$ cat config.mk
export PLATFORM = ihp-sg13g2
export DESIGN_NAME = brush_motor_encoder
export DESIGN_NICKNAME = d
export VERILOG_FILES = /design/src/rtl/brush_motor_encoder.sv
export SDC_FILE = /design/constraint.sdc
export NUM_CORES = 1
export LEC_CHECK = 0
export BUFFER_PORTS_ARGS = -buffer_cell sg13g2_buf_2
export CORE_UTILIZATION = 37
export CTS_CLUSTER_SIZE = 6
export DETAILED_ROUTE_END_ITERATION = 7
export PLACE_DENSITY_LB_ADDON = 0.05
export REMOVE_ABC_BUFFERS = 1
export SLEW_MARGIN = 25
export SYNTH_ARGS = -nofsm -noshare
export SYNTH_HDL_FRONTEND = slang
export SYNTH_SLANG_ARGS = --single-unit
$ cat constraint.sdc
create_clock -name csi_MCLK_clk -period 2.87 [get_ports csi_MCLK_clk]
set_input_delay 0 -clock csi_MCLK_clk [delete_from_list [all_inputs] [get_ports csi_MCLK_clk]]
set_output_delay 0 -clock csi_MCLK_clk [all_outputs]
set_load 0.005 [all_outputs]
$ cat src/rtl/brush_motor_encoder.sv
// Quadrature encoder interface with an Avalon-MM register bank: synchronised and glitch-filtered
// A/B inputs, 4x decode, a 32-bit position counter and a windowed speed measurement.
module brush_motor_encoder (
  input  logic        csi_MCLK_clk,
  input  logic        rsi_MRST_reset_n,
  input  logic [31:0] avs_ctrl_writedata,
  output logic [31:0] avs_ctrl_readdata,
  input  logic [3:0]  avs_ctrl_byteenable,
  input  logic [2:0]  avs_ctrl_address,
  input  logic        avs_ctrl_write,
  input  logic        avs_ctrl_read,
  output logic        avs_ctrl_waitrequest,
  input  logic        QA,
  input  logic        QB
);

  localparam logic [31:0] ID_VALUE    = 32'hEA68_0003;
  localparam logic [31:0] WIN_DEFAULT = 32'd50000;
  localparam logic [31:0] ACC_MAX     = 32'h7FFF_FFFF;
  localparam logic [31:0] ACC_MIN     = 32'h8000_0000;

  logic        clk;
  logic        rst_n;
  assign clk   = csi_MCLK_clk;
  assign rst_n = rsi_MRST_reset_n;

  logic        en_reg;
  logic        inv_reg;
  logic [7:0]  flt_reg;
  logic [31:0] pos_reg;
  logic [31:0] win_reg;
  logic [31:0] spd_reg;
  logic [31:0] timer_reg;
  logic [31:0] acc_reg;
  logic        dir_reg;
  logic        err_reg;
  logic        vld_reg;
  logic [1:0]  prev_ab_reg;
  logic [31:0] readdata_reg;

  logic [1:0]  q_raw;
  logic [1:0]  filt_ab;
  assign q_raw = {QA, QB};

  // Bit 1 carries channel A, bit 0 channel B.
  genvar gi;
  generate
    for (gi = 0; gi < 2; gi++) begin : g_chan
      logic       sync1_reg;
      logic       sync2_reg;
      logic       filt_reg;
      logic [7:0] cnt_reg;

      always_ff @(posedge clk or negedge rst_n) begin
        if (!rst_n) begin
          sync1_reg <= 1'b0;
          sync2_reg <= 1'b0;
          filt_reg  <= 1'b0;
          cnt_reg   <= '0;
        end else begin
          sync1_reg <= q_raw[gi];
          sync2_reg <= sync1_reg;
          if (sync2_reg != filt_reg) begin
            if (cnt_reg == flt_reg) begin
              filt_reg <= sync2_reg;
              cnt_reg  <= '0;
            end else begin
              cnt_reg <= cnt_reg + 8'd1;
            end
          end else begin
            cnt_reg <= '0;
          end
        end
      end

      assign filt_ab[gi] = filt_reg;
    end
  endgenerate

  logic step_up;
  logic step_dn;
  logic step_bad;
  logic step_fwd;
  logic step_rev;

  always_comb begin
    step_up  = 1'b0;
    step_dn  = 1'b0;
    step_bad = 1'b0;
    unique case ({prev_ab_reg, filt_ab})
      4'b00_01, 4'b01_11, 4'b11_10, 4'b10_00: step_up  = 1'b1;
      4'b01_00, 4'b11_01, 4'b10_11, 4'b00_10: step_dn  = 1'b1;
      4'b00_11, 4'b11_00, 4'b01_10, 4'b10_01: step_bad = 1'b1;
      default: ;
    endcase
    step_fwd = inv_reg ? step_dn : step_up;
    step_rev = inv_reg ? step_up : step_dn;
  end

  logic wr_ctrl;
  logic wr_win;
  logic wr_stat;
  logic clr_pulse;
  logic err_w1c;
  assign wr_ctrl   = avs_ctrl_write && (avs_ctrl_address == 3'd0);
  assign wr_win    = avs_ctrl_write && (avs_ctrl_address == 3'd3);
  assign wr_stat   = avs_ctrl_write && (avs_ctrl_address == 3'd5);
  assign clr_pulse = wr_ctrl && avs_ctrl_byteenable[0] && avs_ctrl_writedata[1];
  assign err_w1c   = wr_stat && avs_ctrl_byteenable[0] && avs_ctrl_writedata[1];

  logic [31:0] acc_sum;
  always_comb begin
    acc_sum = acc_reg;
    if (step_fwd && (acc_reg != ACC_MAX)) begin
      acc_sum = acc_reg + 32'd1;
    end else if (step_rev && (acc_reg != ACC_MIN)) begin
      acc_sum = acc_reg - 32'd1;
    end
  end

  logic win_terminal;
  assign win_terminal = (timer_reg >= (win_reg - 32'd1));

  always_ff @(posedge clk or negedge rst_n) begin
    if (!rst_n) begin
      en_reg      <= 1'b0;
      inv_reg     <= 1'b0;
      flt_reg     <= '0;
      pos_reg     <= '0;
      win_reg     <= WIN_DEFAULT;
      spd_reg     <= '0;
      timer_reg   <= '0;
      acc_reg     <= '0;
      dir_reg     <= 1'b0;
      err_reg     <= 1'b0;
      vld_reg     <= 1'b0;
      prev_ab_reg <= 2'b00;
    end else begin
      prev_ab_reg <= filt_ab;

      if (wr_ctrl) begin
        if (avs_ctrl_byteenable[0]) begin
          en_reg  <= avs_ctrl_writedata[0];
          inv_reg <= avs_ctrl_writedata[2];
        end
        if (avs_ctrl_byteenable[1]) begin
          flt_reg <= avs_ctrl_writedata[15:8];
        end
      end

      if (wr_win) begin
        for (int b = 0; b < 4; b++) begin
          if (avs_ctrl_byteenable[b]) begin
            win_reg[8*b +: 8] <= avs_ctrl_writedata[8*b +: 8];
          end
        end
      end

      // Clear has priority over a step decoded in the same cycle.
      if (clr_pulse) begin
        pos_reg <= '0;
      end else if (en_reg && step_fwd) begin
        pos_reg <= pos_reg + 32'd1;
      end else if (en_reg && step_rev) begin
        pos_reg <= pos_reg - 32'd1;
      end

      if (step_fwd) begin
        dir_reg <= 1'b0;
      end else if (step_rev) begin
        dir_reg <= 1'b1;
      end

      if (step_bad) begin
        err_reg <= 1'b1;
      end else if (err_w1c) begin
        err_reg <= 1'b0;
      end

      if (wr_win) begin
        timer_reg <= '0;
        acc_reg   <= '0;
      end else if (en_reg && (win_reg != 32'd0)) begin
        if (win_terminal) begin
          spd_reg   <= acc_sum;
          acc_reg   <= '0;
          timer_reg <= '0;
          vld_reg   <= 1'b1;
        end else begin
          acc_reg   <= acc_sum;
          timer_reg <= timer_reg + 32'd1;
        end
      end
    end
  end

  logic [31:0] rd_mux;
  always_comb begin
    rd_mux = '0;
    unique case (avs_ctrl_address)
      3'd0:    rd_mux = {16'h0000, flt_reg, 5'b00000, inv_reg, 1'b0, en_reg};
      3'd1:    rd_mux = ID_VALUE;
      3'd2:    rd_mux = pos_reg;
      3'd3:    rd_mux = win_reg;
      3'd4:    rd_mux = spd_reg;
      3'd5:    rd_mux = {29'd0, vld_reg, err_reg, dir_reg};
      default: rd_mux = '0;
    endcase
  end

  always_ff @(posedge clk or negedge rst_n) begin
    if (!rst_n) begin
      readdata_reg <= '0;
    end else if (avs_ctrl_read) begin
      readdata_reg <= rd_mux;
    end
  end

  assign avs_ctrl_readdata    = readdata_reg;
  assign avs_ctrl_waitrequest = 1'b0;

endmodule

# [Yosys cells after proc, flatten, opt, wreduce, memory -nomap -nowiden]
# Cells that the tools add are included.
[totals] input_bits=45 ram_bits=0 mem_bits_ro=0 n_memories=0 register_bits=229 latchBits=0
[op_classes] n_lt_le_gt_ge=1 add_sub_neg=8 n_mux=25 n_reduce_logical=30 bitwise=1 n_shift=0 multipliers=0 n_eq_ne=23 n_div=0
[op_table] operator="$mux W32" n=11
[op_table] operator="$pmux W32 S6" n=1
[op_table] operator="$add A32 B1 Y32 const B" n=3
[op_table] operator="$sub A32 B1 Y32 const B" n=3
[op_table] operator="$ge A32 B32 Y1" n=1
[op_table] operator="$mux W8" n=4
[op_table] operator="$ne A32 B31 Y1 const B" n=1
[op_table] operator="$ne A32 B32 Y1 const B" n=1
[op_table] operator="$reduce_bool A32 Y1" n=1
[op_table] operator="$eq A4 B4 Y1 const B" n=6
[op_table] operator="$add A8 B1 Y8 const B" n=2
[op_table] operator="$eq A8 B8 Y1" n=2
[op_table] operator="$reduce_and A2 Y1" n=8
[op_table] operator="$eq A4 B3 Y1 const B" n=3
[op_table] operator="$logic_and A1 B1 Y1" n=12
[op_table] operator="$reduce_or A4 Y1" n=3
[op_table] operator="$mux W1" n=9
[op_table] operator="$eq A4 B2 Y1 const B" n=2
[op_table] operator="$eq A3 B2 Y1 const B" n=2
[op_table] operator="$eq A3 B3 Y1 const B" n=2
[op_table] operator="$reduce_bool A2 Y1" n=3
[op_table] operator="$eq A4 B1 Y1 const B" n=1
[op_table] operator="$eq A3 B1 Y1 const B" n=1
[op_table] operator="$logic_not A3 Y1" n=1
[op_table] operator="4 further kinds" n=5

# [Logic depth before layout (Yosys ltp)]
# Gate-level depths: netlist of run 1.
[depth] ltp_word=10 ltp_mapped=18

# [Worst setup path before layout of run 1]
# Ideal clock, no wire load.
[synth_path] kind="flip-flop to flip-flop" from="reg win_reg[2]" to="reg timer_reg[13]" stages_incl_launch_ff=19 period_less_slack_ns=2.186 path_slack_ns=0.684 setup_time_ns=0.120 n_path_buf=7 required_time_ns=2.750 arrival_ns=2.066 cell_sequence="dfrbpq_1 > buf_16 > nor4_2 > buf_8 > nand3_1 > buf_4 > nor4_2 > buf_4 > nand3_1 > mux2_1 > a221oi_1 > nor3_2 > a22oi_1 > o21ai_1 > buf_4 > a21o_2 > buf_16 > buf_16 > nor2_2"
[synth_between] elab_chain_len=5 elab_cells_between_ends=8 cone_classes="add/sub (1); order compare (1); mux (3); reduce/logical (3)"
[synth_rtl] element="from (decl)" line="31" rtl="logic [31:0] win_reg;"
[synth_rtl] element="from (signal, indexed assignment)" line="154" rtl="win_reg[8*b +: 8] <= avs_ctrl_writedata[8*b +: 8];"
[synth_rtl] element="$sub A32 B1 Y32" line="122" rtl="assign win_terminal = (timer_reg >= (win_reg - 32'd1));"
[synth_rtl] element="$ge A32 B32 Y1" line="122"
[synth_rtl] element="$mux W32" line="184" rtl="if (win_terminal) begin"
[synth_rtl] element="$mux W32" line="183" rtl="end else if (en_reg && (win_reg != 32'd0)) begin"
[synth_rtl] element="$mux W32" line="180" rtl="if (wr_win) begin"
[synth_rtl] element="to (signal assigned)" line="191" rtl="timer_reg <= timer_reg + 32'd1;"
[synth_rtl] element="to (decl)" line="33" rtl="logic [31:0] timer_reg;"
# Several ways; a longest one is shown, not always the timed one. The select of a mux whose other input is x is not followed.
# A chain may end at the register's enable or synchronous reset.

# [Final worst setup path of run 1]
[layout_path] from="reg win_reg[4]" to="reg acc_reg[11]"
[layout_between] elab_chain_len=5 elab_cells_between_ends=8 cone_classes="add/sub (1); order compare (1); mux (3); reduce/logical (3)"
[layout_rtl] element="$sub A32 B1 Y32" line="122"
[layout_rtl] element="$ge A32 B32 Y1" line="122"
[layout_rtl] element="$mux W32" line="184"
[layout_rtl] element="$mux W32" line="183"
[layout_rtl] element="$mux W32" line="180"
[layout_rtl] element="to (signal assigned)" line="190" rtl="acc_reg <= acc_sum;"
[layout_rtl] element="to (decl)" line="34" rtl="logic [31:0] acc_reg;"
# Several ways; a longest one is shown, not always the timed one. The select of a mux whose other input is x is not followed.

==> results of run 1 <==
-- cells in the mapped netlist --
cell,instances,area share
sg13g2_nor4_2,13,0.010
sg13g2_a21oi_2,2,0.0011
sg13g2_tielo,1,0.00027
sg13g2_nand3b_1,5,0.0023
sg13g2_nor2_2,44,0.018
sg13g2_and3_1,10,0.0047
sg13g2_buf_1,157,0.042
sg13g2_a21oi_1,89,0.030
sg13g2_nor4_1,18,0.0072
sg13g2_a21o_2,1,0.00053
sg13g2_nand2_1,121,0.032
sg13g2_a221oi_1,25,0.013
sg13g2_buf_16,11,0.018
sg13g2_nor2b_1,33,0.011
sg13g2_buf_8,14,0.012
sg13g2_or3_1,6,0.0028
sg13g2_and2_1,42,0.014
sg13g2_nor3_2,4,0.0024
sg13g2_inv_1,57,0.011
sg13g2_or2_1,17,0.0057
sg13g2_nand4_1,35,0.014
sg13g2_or4_1,9,0.0048
sg13g2_nand3_1,44,0.015
sg13g2_mux2_1,91,0.061
sg13g2_buf_4,25,0.013
sg13g2_nand2_2,3,0.0012
sg13g2_a21o_1,29,0.014
sg13g2_o21ai_1,105,0.035
sg13g2_nor3_1,47,0.016
sg13g2_dfrbpq_1,229,0.41
sg13g2_and4_1,13,0.0069
sg13g2_nor2b_2,1,0.00047
sg13g2_a22oi_1,44,0.018
sg13g2_nand2b_1,25,0.0083
sg13g2_or4_2,1,0.00060
sg13g2_nand2b_2,1,0.00053
sg13g2_xor2_1,43,0.023
sg13g2_xnor2_1,112,0.060
sg13g2_nor2_1,172,0.046
sg13g2_buf_2,35,0.012
-- where the power goes --
| part | internal (W) | switching, W |
|---|---|---|
| combinational | 0.00109 | 0.00142 |
| clock | 0.00225 | 0.00109 |
| sequential | 0.00536 | 0.000613 |
| total | 0.00870 | 0.00312 |
-- cell usage in the layout (no fill, tap or decap), types with 17 or more instances in the layout --
cell type             count
sg13g2_a21o_1            29
sg13g2_a21oi_1           89
sg13g2_a221oi_1          25
sg13g2_a22oi_1           44
sg13g2_and2_1            42
sg13g2_buf_1            143
sg13g2_buf_16            40
sg13g2_buf_2             91
sg13g2_dfrbpq_1         228
sg13g2_dlygate4sd3_1     45
sg13g2_inv_1             58
sg13g2_mux2_1            91
sg13g2_nand2_1          121
sg13g2_nand2b_1          25
sg13g2_nand3_1           44
sg13g2_nand4_1           35
sg13g2_nor2_1           172
sg13g2_nor2_2            44
sg13g2_nor2b_1           33
sg13g2_nor3_1            46
sg13g2_nor4_1            18
sg13g2_o21ai_1          105
sg13g2_or2_1             17
sg13g2_xnor2_1          112
sg13g2_xor2_1            43
-- stage by stage --
| stage | area, um^2 | setup TNS [ps] |
|---|---|---|
| 2_1_floorplan | 24500 | -71250 |
| 3_3_place_gp | 26400 | 0 |
| 3_5_place_dp | 26400 | 0 |
| 4_1_cts | 29100 | 0 |
| 5_1_grt | 29300 | 0 |
| 6_report | 29300 | 0 |
-- worst max-delay path by stage --
| stage | start | endpoint | slack, ps | cells after the start |
|---|---|---|---|---|
| after floorplan | win_reg[1] | spd_reg[0] | -1000 | 11 |
| after global placement | win_reg[2] | spd_reg[10] | 120 | 16 |
| after detailed placement | win_reg[3] | spd_reg[11] | 50 | 16 |
| after CTS | win_reg[3] | spd_reg[3] | 40 | 16 |
| after global routing | win_reg[3] | timer_reg[14] | 2 | 18 |
| final | win_reg[4] | acc_reg[11] | 240 | 14 |
-- final cells by class --
cell class	instances	share of cell area
Clock buffer	49	0.0692
Clock inverter	2	0.000558
Inverter	57	0.0106
Multi-Input combinational cell	1205	0.444
Sequential cell	229	0.383
Tie cell	1	0.000248
Timing Repair Buffer	285	0.0923
-- kinds of logic (layout without fill, tap and decap cells) --
family,after synthesis,after routing,share of synthesized area
AND/OR/NAND/NOR,664,664,0.224
multiplexers,91,91,0.0608
flip-flops,229,229,0.413
buffers and inverters,299,393,0.109
XOR/XNOR,155,155,0.0828
AO/OA/AOI/OAI,295,295,0.111
other,1,1,0.000267
-- worst max-delay path, cell delays in order, from the launching register on --
cell             delay (ps)
sg13g2_dfrbpq_1         230
sg13g2_nor2b_1          170
sg13g2_buf_1            170
sg13g2_nand4_1          200
sg13g2_buf_1            120
sg13g2_a221oi_1         230
sg13g2_nor4_1            90
sg13g2_a221oi_1         230
sg13g2_nor3_2            70
sg13g2_a221oi_1         190
sg13g2_o21ai_1          150
sg13g2_buf_2            130
sg13g2_a21o_2           230
sg13g2_buf_1            200
sg13g2_nor2_2            80
-- repair_timing --
action / CTS / global route
endpoints found under the setup margin: 0 / 93
endpoints found under the hold margin: 49 / 0
hold buffers: 45 / 0
setup buffers: 0 / 14
gates resized for setup: 0 / 13
-- metal layers --
metal / vias to the layer above / GRT usage / part of all wire
Metal1: 6156 / - / -
Metal2: 5537 / 0.192 / 0.51
Metal3: 158 / 0.144 / 0.47
Metal4: 2 / 0 / 0.015
Metal5: - / 0 / 0.00020
==> results.txt, run 1 <==
- Result of the run: complete, no violations
* Logic depth of the worst register-to-register path: 14
- Entering global routing, the biggest net connects 9 pins.
- In this run, CTS created clock tree buffers numbering 48.
- Crit path capture type: register
- The total overflow left after global routing is 0.
- After floorplanning, the core was sized to cover 72700 um^2.
* Initial antenna violation count: 0
- Residual DRC: 0
- Once detailed placement completed, the half-perimeter wirelength came to 46.6 mm.
- Setup repair after global routing left no endpoint under its margin.
- Fill count: roughly 4600
- Layout Nets: 1872
- Count of endpoints failing hold in the final timing report: 0
- In this run, placement finished with an instance count of between 1500 and 2000.
- Detail Route Antenna Nets: 0
- In the global route stage, overall resource usage came out at 0.0831.
- The routed design could run at a clock period as short as 2630 ps.
* Final clock period utilization by the worst path: 0.917
- Level count of the clock H-tree: 3
- Number of violations of the max-capacitance limit: 0
- Setup violation total in the final timing report: 0
* Worst r2r dst: acc_reg[11]
- The worst register-to-register path begins at win_reg[4].
- The first global-routing pass estimated approximately 90 mm of wire.
- Final Wtd Congestion: 0.465
- Total wirelength of the detailed-routed design: 59.5 mm
* Pre-CTS WS: approximately 54 ps
- In this run the power density over the cells is 404 nW/um^2.
- After clock tree synthesis, the clock-pin slew on the worst setup and hold paths is 20 ps.
* Clk buf depth: 3
- Each instance of the synthesized netlist takes up on average 15.7 um^2.
* Setup slack on the worst flop-to-flop path: 240 ps
- Headroom to the max-slew limit came out at 0.752.
- Tapcell Cnt: 0
- TritonCTS clock tree: built
- Post-layout power: 0.0118 W
- Total vias in the final route: 11900
- Hold is met by 31.9 ps.
- Row Count: 71
- Horizontal extent of the die: 306 um
* Area overhead of the layout relative to synthesis: 7.76%
- Crit start category: register
- Root buffer cell: sg13g2_buf_8
- The synthesized design contains 229 register bits.
* Critical path start-end classification: reg2reg
- After the first detailed-routing iteration, the DRC count stood at 503.
* Cell variety after synth: 40
* Storage cell area: 11200 um^2
* Final standard cell count with taps included and fillers excluded: about 1800
- Layout Utilization: 0.403
- For this design the static power due to leakage is 2860 nW.
- The clock reaches the later pin of the worst-skew pair after about 320 ps.
- In this run the cell area of the synthesized design comes to around 27000 um^2.
- Of the synthesized area, sequential elements account for 0.413.
- The max-fanout violation count was 0.
- Post-route Metal2 wirelength: 30.5 mm
- The first detailed-routing pass took 5 iterations.
- Transition time at the pin with the least slew margin: 621 ps
- The final max-slew violation count was 0.
- Post-route worst setup slack: between 200 and 250 ps
* Die extent in y: 306 um
- Port Buf Inserts: 76
- Required time at the worst-slack endpoint: 3070 ps
* Combined area of the multi-input logic cells: about 13000 um^2
- In the detailed route, the total length drawn on Metal4 is around 900 um.
- The number of global-route vias before repair is 12600.
- The initial utilization of the core area, before any placement, comes to 0.374.
- Dividing the detail-routed wire length by the instance count gives 32.5 um.
* Boundary Pins: 78
- Worst Path Max Fanout: 7
- Via density per instance: 6.48
- Clock tree synthesis found a total of 229 sinks.
* Sum of Metal3 wire segment lengths after detailed routing: 28.0 mm
- Maximum frequency from static timing analysis: 380 MHz
- Min-Delay Path Class: in2async
- The repair_antennas step left the layout with diodes totalling 0.
- YS warnings: 1
- For the worst setup path, the data arrival time is 2830 ps.
* Layout Skew: approximately 10 ps
- Area enclosed by the die boundary: 93700 um^2
- VDD sags by at most 15.8 mV.
- Synthesis produced 1734 cells.
- Proportion of layout cells with a drive suffix above 1: 0.121
(Power assumes the default switching activity.)
==> inputs of run 2 (changes only) <==
Settings changed: ABC_AREA from default to 1.
==> results.txt, run 2 <==
- The tap cell instance count came to 0 (unchanged).
- Most area-consuming cells after synthesis: sg13g2_dfrbpq_1 46%, sg13g2_nand2_1 8.0%, sg13g2_o21ai_1 6.5% (was sg13g2_dfrbpq_1 41%, sg13g2_mux2_1 6.1%, sg13g2_xnor2_1 6.0%).
- Layout Utilization: 0.459 (was 0.403)
- Most common cell after layout, fill and taps aside: sg13g2_inv_1 (was sg13g2_dfrbpq_1)
- Crit path capture type: register (unchanged)
* Proportion of layout cells with a drive suffix above 1: 0.136 (was 0.121)
- Most frequent cells in the layout: 260 x sg13g2_inv_1, 227 x sg13g2_nand2_1, 225 x sg13g2_dfrbpq_1 (was 228 x sg13g2_dfrbpq_1, 172 x sg13g2_nor2_1, 143 x sg13g2_buf_1)
- The number of core rows was 67 (was 71).
- The worst hold-check path type was in2reg (was in2async).
- The maximum fanout encountered on the critical timing path was 8 (was 7).
- The master cell of the clock root buffer is sg13g2_buf_8 (unchanged).
* Delay of the slowest critical-path stage: 180 ps (was 230 ps)
* Antenna diode count: 0 (unchanged)
* YS warnings: 1 (unchanged)
* Min Tclk post-route: 2890 ps (was 2630 ps)
* Number of pins exceeding their max-slew limit in the final report: 0 (unchanged)
- Detailed Route Iter0 Violations: 613 (was 503)
* Delay-heaviest family, CP: simple AND/OR/NAND/NOR gates (was compound AO/OA/AOI/OAI gates)
- The detailed-route via count came to 12200 (was 11900).
- Total global routing track utilization: 0.0879 (was 0.0831)
- Most frequent cell after synthesis: sg13g2_nand2_1 (was sg13g2_dfrbpq_1)
* Sequential cell area fraction in the yosys report: 0.462 (was 0.413)
* Crit path max-delay cell type: sg13g2_dfrbpq_2 (was sg13g2_dfrbpq_1)
* Result of the run: finished, violations left (was complete, no violations)
* Pin count of the biggest net entering global routing: 9 (unchanged)
- Violations in the final reports: setup timing
* TritonCTS clock tree: built (unchanged)
* Average cell area after synthesis: 14.2 um^2 (was 15.7 um^2)
- The post-placement setup slack was -76.9 ps (was 54.0 ps).
* Worst-path cell chain: nor3_2 -> nand3_1 -> nor2_2 -> nand3_1 -> nor2_2 -> nand2_2 -> nor3_2 -> nand4_1 -> buf_2 -> nor4_2 -> nand2_2 -> nor2_2 -> nand4_1 -> nand2b_2 -> buf_1 -> buf_1 -> o21ai_1 -> buf_1 -> nor2_1 -> nand2_2 -> buf_8 -> buf_4 -> nand2_1 -> o21ai_1 (was nor2b_1 -> buf_1 -> nand4_1 -> buf_1 -> a221oi_1 -> nor4_1 -> a221oi_1 -> nor3_2 -> a221oi_1 -> o21ai_1 -> buf_2 -> a21o_2 -> buf_1 -> nor2_2)
* Area enclosed by the die boundary: 84700 um^2 (was 93700 um^2)
* Area overhead of the layout relative to synthesis: 22.5% (was 7.76%)
- Top cell types by occurrence after synthesis: 266 x sg13g2_nand2_1, 260 x sg13g2_inv_1, 229 x sg13g2_dfrbpq_1 (was 229 x sg13g2_dfrbpq_1, 172 x sg13g2_nor2_1, 157 x sg13g2_buf_1).
- The count of nets left with antenna violations after detail routing was 0 (unchanged).
- Clk buf depth: 3 (unchanged)
- Via density per instance: 5.92 (was 6.48)
- The required time of the critical path came to 3050 ps (was 3070 ps).
- Pins over their fanout limit: 0 (unchanged)
- The leakage dissipation came to 2340 nW (was 2860 nW).
- Core ar.: 64800 um^2 (was 72700 um^2)
* Starting Density: 0.375 (was 0.374)
- The width of the die is 291 um (was 306 um).
* Grt total ovfl: 0 (unchanged)
- Storage cell area: 11200 um^2 (about the same)
- The power density over the cells came to 478 nW/um^2 (was 404 nW/um^2).
* Gate count after technology mapping: 1715 (was 1734)
- Detailed-route wire length per cell: 27.8 um (was 32.5 um)
* RSZ-0062 raised after global routing: yes (was no)
- Drt first pass iters: 5 (unchanged)
* Data arrival time of the critical path: 3070 ps (was 2830 ps)
* Number of global-route vias before repair: 12400 (was 12600)
- The final net count is 2104 (was 1872).
* Combined area of the multi-input logic cells: 11200 um^2 (was 13000 um^2)
- The sum of net half-perimeters after detailed placement is 44.6 mm (was 46.6 mm).
- Worst skew pair latency: 320 ps (about the same)
- Initial antenna violation count: 0 (unchanged)
* Tightest hold margin: 43.8 ps (was 31.9 ps)
- Layout Skew: 21.1 ps (was 9.96 ps)
- The most area-hungry cell type in the Yosys netlist is sg13g2_dfrbpq_1 (unchanged).
- The number of library cell types mapped by synthesis came to 35 (was 40).
- The count of buffer and inverter cells on the critical path came to 6 (was 4).
- Total wirelength of the detailed-routed design: 57.3 mm (was 59.5 mm)
* Post-CTS clock slew at the launch and capture registers of the worst setup and hold paths: 20 ps (about the same)
- Fill count: 4058 (was 4576)
- Post-synth top flop: sg13g2_dfrbpq_1 (unchanged)
* Area share of the largest cell type after synthesis: 0.462 (was 0.413)
* Flip-flop and latch count after synthesis: 229 (unchanged)
* Post-route worst setup slack: -20.8 ps (was 239 ps)
- Worst relative slew slack: 0.860 (was 0.752)
* Number of violations of the max-capacitance limit: 0 (unchanged)
- VDD IR-drop max: 10.3 mV (was 15.8 mV)
- The CTS H-tree depth was 3 (unchanged).
- Boundary Pins: 78 (unchanged)
- The slew at the pin closest to its max-slew limit came to 351 ps (was 621 ps).
- Setup violation total in the final timing report: 13 (was 0)
- The number of buffers added by the clock tree synthesis step came to 48 (unchanged).
* Netlist area before placement: 24300 um^2 (was 27200 um^2)
- Maximum frequency from static timing analysis: 346 MHz (was 380 MHz)
- The nature of the critical path startpoint was a register (unchanged).
* Final Wtd Congestion: 0.467 (was 0.465)
- Final clock period utilization by the worst path: 1.01 (was 0.917)
* Residual DRC: 0 (unchanged)
- The clock sink count came to 229 (unchanged).
- The die extent in y came to 291 um (was 306 um).
- The hold violation total from the final report came to 0 (unchanged).
- The number of buffers added on ports was 76 (unchanged).
- The kind of critical path is reg2reg (unchanged).
- Wire length of the first global-routing pass: 86.6 mm (was 89.8 mm)
==> run 2: logic make-up after synthesis <==
kind of cell	synth area share
other	0.000299
muxes	0.00897
xor gates and xnor gates	0.0754
and+or+nand+nor	0.219
DFF	0.462
AOI/OAI and AO/OA	0.146
buffers and inverters	0.0881
==> run 2: final timing paths <==
path | startpoint | endpoint | slack, ps | cells past startpoint
max | win_reg[0] | spd_reg[2] | -20 | 24
min | avs_ctrl_address[0] | avs_ctrl_readdata[2] | 40 | 5
max reg2reg | win_reg[0] | spd_reg[2] | -20 | 24
min reg2reg | g_chan[1].sync1_reg | g_chan[1].sync2_reg | 200 | 0
max in group asynchronous | rsi_MRST_reset_n | g_chan[1].cnt_reg[0] | 1600 | 6
min in group asynchronous | rsi_MRST_reset_n | acc_reg[28] | 340 | 2
==> run 2: what timing repair did <==
item	CTS	global route
setup buffers	12	24
hold buffers	43	0
endpoints found under the hold margin	49	0
resized for setup	9	113
endpoints found under the setup margin	92	108
pin swaps	4	19
==> run 2: tightest hold or removal path: cells and delay by family <==
kind | cells | cell delay (ps)
AOI/OAI and AO/OA | 3 | 180
buffers and inverters | 1 | 80
and+or+nand+nor | 1 | 50
==> run 2: metrics by stage <==
step	instances	cell area (um^2)	power (W)	setup TNS [ps]
3_5_place_dp	1932	26000	0.0105	-3830
6_report	2060	29700	0.0142	-86.9
4_1_cts	2038	28900	0.0140	-92.2
2_1_floorplan	1647	23600	0.00881	-30800
3_3_place_gp	1932	26000	0.0106	-44.8
5_1_grt	2060	29700	0.0152	-22120
==> run 2: cell type report <==
type	count	share of cell area
Sequential cell	229	0.378
Multi-Input combinational cell	1155	0.376
Timing Repair Buffer	362	0.128
Clock buffer	49	0.0682
Inverter	262	0.0486
Clock inverter	2	0.000549
Tie cell	1	0.000244
==> run 2: power by group <==
group,switching [W],internal (W)
Sequential,0.000422,0.00529
Clock,0.00110,0.00225
Combinational,0.00311,0.00203
==> run 2: metal layers <==
metal	GRT usage	wire (um)	up-vias	share of wire
Metal5	0	0	-	0
Metal4	0.00227	1110	0	0.019
Metal3	0.147	26200	173	0.46
Metal2	0.208	30000	5560	0.52
Metal1	-	-	6472	-
==> inputs of run 3 (changes only) <==
Clock period 2.87 ns to 2.8 ns, I/O delays scaled along.
==> results.txt, run 3 (synthesized netlist as in run 2, its figures left out) <==
- Result of the run: finished, violations left (unchanged).
- Violations in the final reports: setup timing (unchanged).
- The aggregate global routing overflow came to 0 (unchanged).
- Boundary Pins: 78 (unchanged)
- The largest net degree at the start of global routing is 9 (unchanged).
* Total global routing track utilization: 0.0878 (was 0.0879)
- RSZ-0062 raised after global routing: yes (unchanged)
* Most frequent cells in the layout: 260 x sg13g2_inv_1, 226 x sg13g2_dfrbpq_1, 221 x sg13g2_nand2_1 (was 260 x sg13g2_inv_1, 227 x sg13g2_nand2_1, 225 x sg13g2_dfrbpq_1)
- The number of fill cells in the layout was 3978 (was 4058).
* Drt first pass iters: 4 (was 5)
- The total die area is 84700 um^2 (unchanged).
- The clock tree buffer depth came to 3 (unchanged).
- The global-route wire length before repair came to 87.3 mm (was 86.6 mm).
- The nature of the critical path startpoint is a register (unchanged).
* Setup slack on the worst flop-to-flop path: -110 ps (was -20 ps)
- The wire length after detailed routing is 56.9 mm (was 57.3 mm).
- Final Wtd Congestion: 0.466 (was 0.467)
* Detailed Route Iter0 Violations: 556 (was 613)
- The width of the die was 291 um (unchanged).
- Proportion of layout cells with a drive suffix above 1: 0.133 (was 0.136)
- The number of core rows was 67 (unchanged).
* Final clock period utilization by the worst path: 1.04 (was 1.01)
- The net switching power came to 0.00475 W (was 0.00463 W).
* Post-DP HPWL: 44.7 mm (was 44.6 mm)
* Portion of total power attributed to the clock network: 0.234 (was 0.236)
* Most common cell after layout, fill and taps aside: sg13g2_inv_1 (unchanged)
* Crit path capture type: register (unchanged)
- Number of global-route vias before repair: 12600 (was 12400)
- Maximum frequency from static timing analysis: 343 MHz (was 346 MHz)
- The switching share of total power was 0.326 (about the same).
- The count of inserted antenna diode cells is 0 (unchanged).
- The worst hold-check path type is in2reg (unchanged).
- Worst relative slew slack: 0.869 (was 0.860)
* Level count of the clock H-tree: 3 (unchanged)
- Total negative slack for setup checks: -6460 ps (was -86.9 ps)
- The number of buffers added on ports came to 76 (unchanged).
- Count of endpoints failing hold in the final timing report: 0 (unchanged)
- The worst supply voltage drop on vdd came to 23.9 mV (was 10.3 mV).
- The power density over the cells was 487 nW/um^2 (was 478 nW/um^2).
* Die extent in y: 291 um (unchanged)
- The tap cell instance count came to 0 (unchanged).
- Via density per instance: 5.92 (about the same)
- Seq pwr share: 0.401 (was 0.402)
* Transition time at the pin with the least slew margin: 328 ps (was 351 ps)
* Sink Count: 229 (unchanged)
- The clock transition at the registers of the reported paths was 20 ps (about the same).
* Cell-internal power: 0.00984 W (was 0.00957 W)
* Core ar.: 64800 um^2 (unchanged)
- The clock tree from TritonCTS was built (unchanged).
- The required time of the critical path came to 2970 ps (was 3050 ps).
- Min Tclk post-route: 2910 ps (was 2890 ps)
- The area growth from synthesis to layout is 23.5% (was 22.5%).
- Worst Path Max Fanout: 7 (was 8)
- Initial antenna violation count: 0 (unchanged)
* Number of pins exceeding their max-slew limit in the final report: 0 (unchanged)
* Starting Density: 0.375 (unchanged)
- Layout Skew: 21.3 ps (was 21.1 ps)
- The average wire per standard cell is 27.5 um (was 27.8 um).
- The final routed DRC violation total was 0 (unchanged).
* P_leak: 2340 nW (about the same)
- Root buffer cell: sg13g2_buf_8 (unchanged)
* Detail Route Antenna Nets: 0 (unchanged)
- The final net count is 2111 (was 2104).
- Pins over their fanout limit: 0 (unchanged)
* Tightest hold margin: 35.0 ps (was 43.8 ps)
- The detailed-route via count was 12200 (about the same).
- The number of buffers added by the clock tree synthesis step is 48 (unchanged).
- The number of max-capacitance violations reported was 0 (unchanged).
- Worst skew pair latency: 320 ps (about the same)
- The setup-violating endpoint count in the final report came to 94 (was 13).
* Pre-CTS WS: -173 ps (was -76.9 ps)
- The combinational cell fraction of total power is 0.365 (was 0.362).
- Data arrival time of the critical path: 3090 ps (was 3070 ps)
- The worst setup slack after layout was -115 ps (was -20.8 ps).
- The kind of critical path is reg2reg (unchanged).
## run 3: layer usage
layer	global-route usage	part of all wire	up-vias	wire length, um
Metal2	0.209	0.52	5510	29500
Metal1	-	-	6517	-
Metal5	0	0	-	0
Metal4	0.000908	0.020	0	1140
Metal3	0.147	0.46	200	26200
## run 3: metrics by stage
step                       util  cell area (um^2)  std cells  power (W)
after floorplan               -             23600       1647    0.00903
after global placement    0.404             26200       1941     0.0109
after detailed placement  0.404             26200       1941     0.0109
after CTS                 0.458             29600       2052     0.0145
after global routing      0.463             30000       2067     0.0156
final                     0.463             30000       2067     0.0146
## run 3: cell type report
type | count | area [um^2] | area share
flip-flops and latches | 229 | 11200 | 0.374
multi-input cells | 1155 | 11200 | 0.372
repair buffers | 369 | 4100 | 0.137
clock buffers | 49 | 2030 | 0.0676
inverters | 262 | 1450 | 0.0482
clock inverters | 2 | 16.3 | 0.000545
tie cells | 1 | 7.26 | 0.000242
## run 3: worst paths after layout
kind,cells after the start,endpoint,start
max,24,spd_reg[29],win_reg[2]
min,4,err_reg,avs_ctrl_address[2]
max reg2reg,24,spd_reg[29],win_reg[2]
min reg2reg,0,g_chan[1].sync2_reg,g_chan[1].sync1_reg
max in group asynchronous,6,g_chan[1].cnt_reg[7],rsi_MRST_reset_n
min in group asynchronous,2,acc_reg[28],rsi_MRST_reset_n
## run 3: critical path, stage by stage (launching register included)
cell and delay (ps):
sg13g2_dfrbpq_2 180, sg13g2_nor3_2 150, sg13g2_nand3_1 150, sg13g2_nor2_2 100, sg13g2_nand3_1 120, sg13g2_nor2_2 90, sg13g2_nand2_2 70, sg13g2_nor3_2 130
sg13g2_nand4_1 120, sg13g2_buf_2 110, sg13g2_nor4_2 140, sg13g2_nand2_2 100, sg13g2_nor2_2 90, sg13g2_nand4_1 130, sg13g2_nand2b_2 160, sg13g2_xnor2_1 110
sg13g2_nand2_1 50, sg13g2_o21ai_1 80, sg13g2_nor3_2 120, sg13g2_nand2_1 80, sg13g2_nand2_2 70, sg13g2_nand2_2 120, sg13g2_buf_8 140, sg13g2_buf_16 90
sg13g2_o21ai_1 80
## run 3: what timing repair did
action,CTS,global route
resized for setup,76,42
pin swaps,19,12
endpoints found under the hold margin,47,0
setup buffers,20,15
endpoints found under the setup margin,100,109
hold buffers,42,0
## run 3: power by group through the flow
stage / combinational [W] / clock (W) / sequential (W)
6_report: 0.00532 / 0.00342 / 0.00585
5_1_grt: 0.00604 / 0.00359 / 0.00593
4_1_cts: 0.00519 / 0.00345 / 0.00586
3_5_place_dp: 0.00500 / 0 / 0.00589
3_3_place_gp: 0.00503 / 0 / 0.00589
2_1_floorplan: 0.00330 / 0 / 0.00573
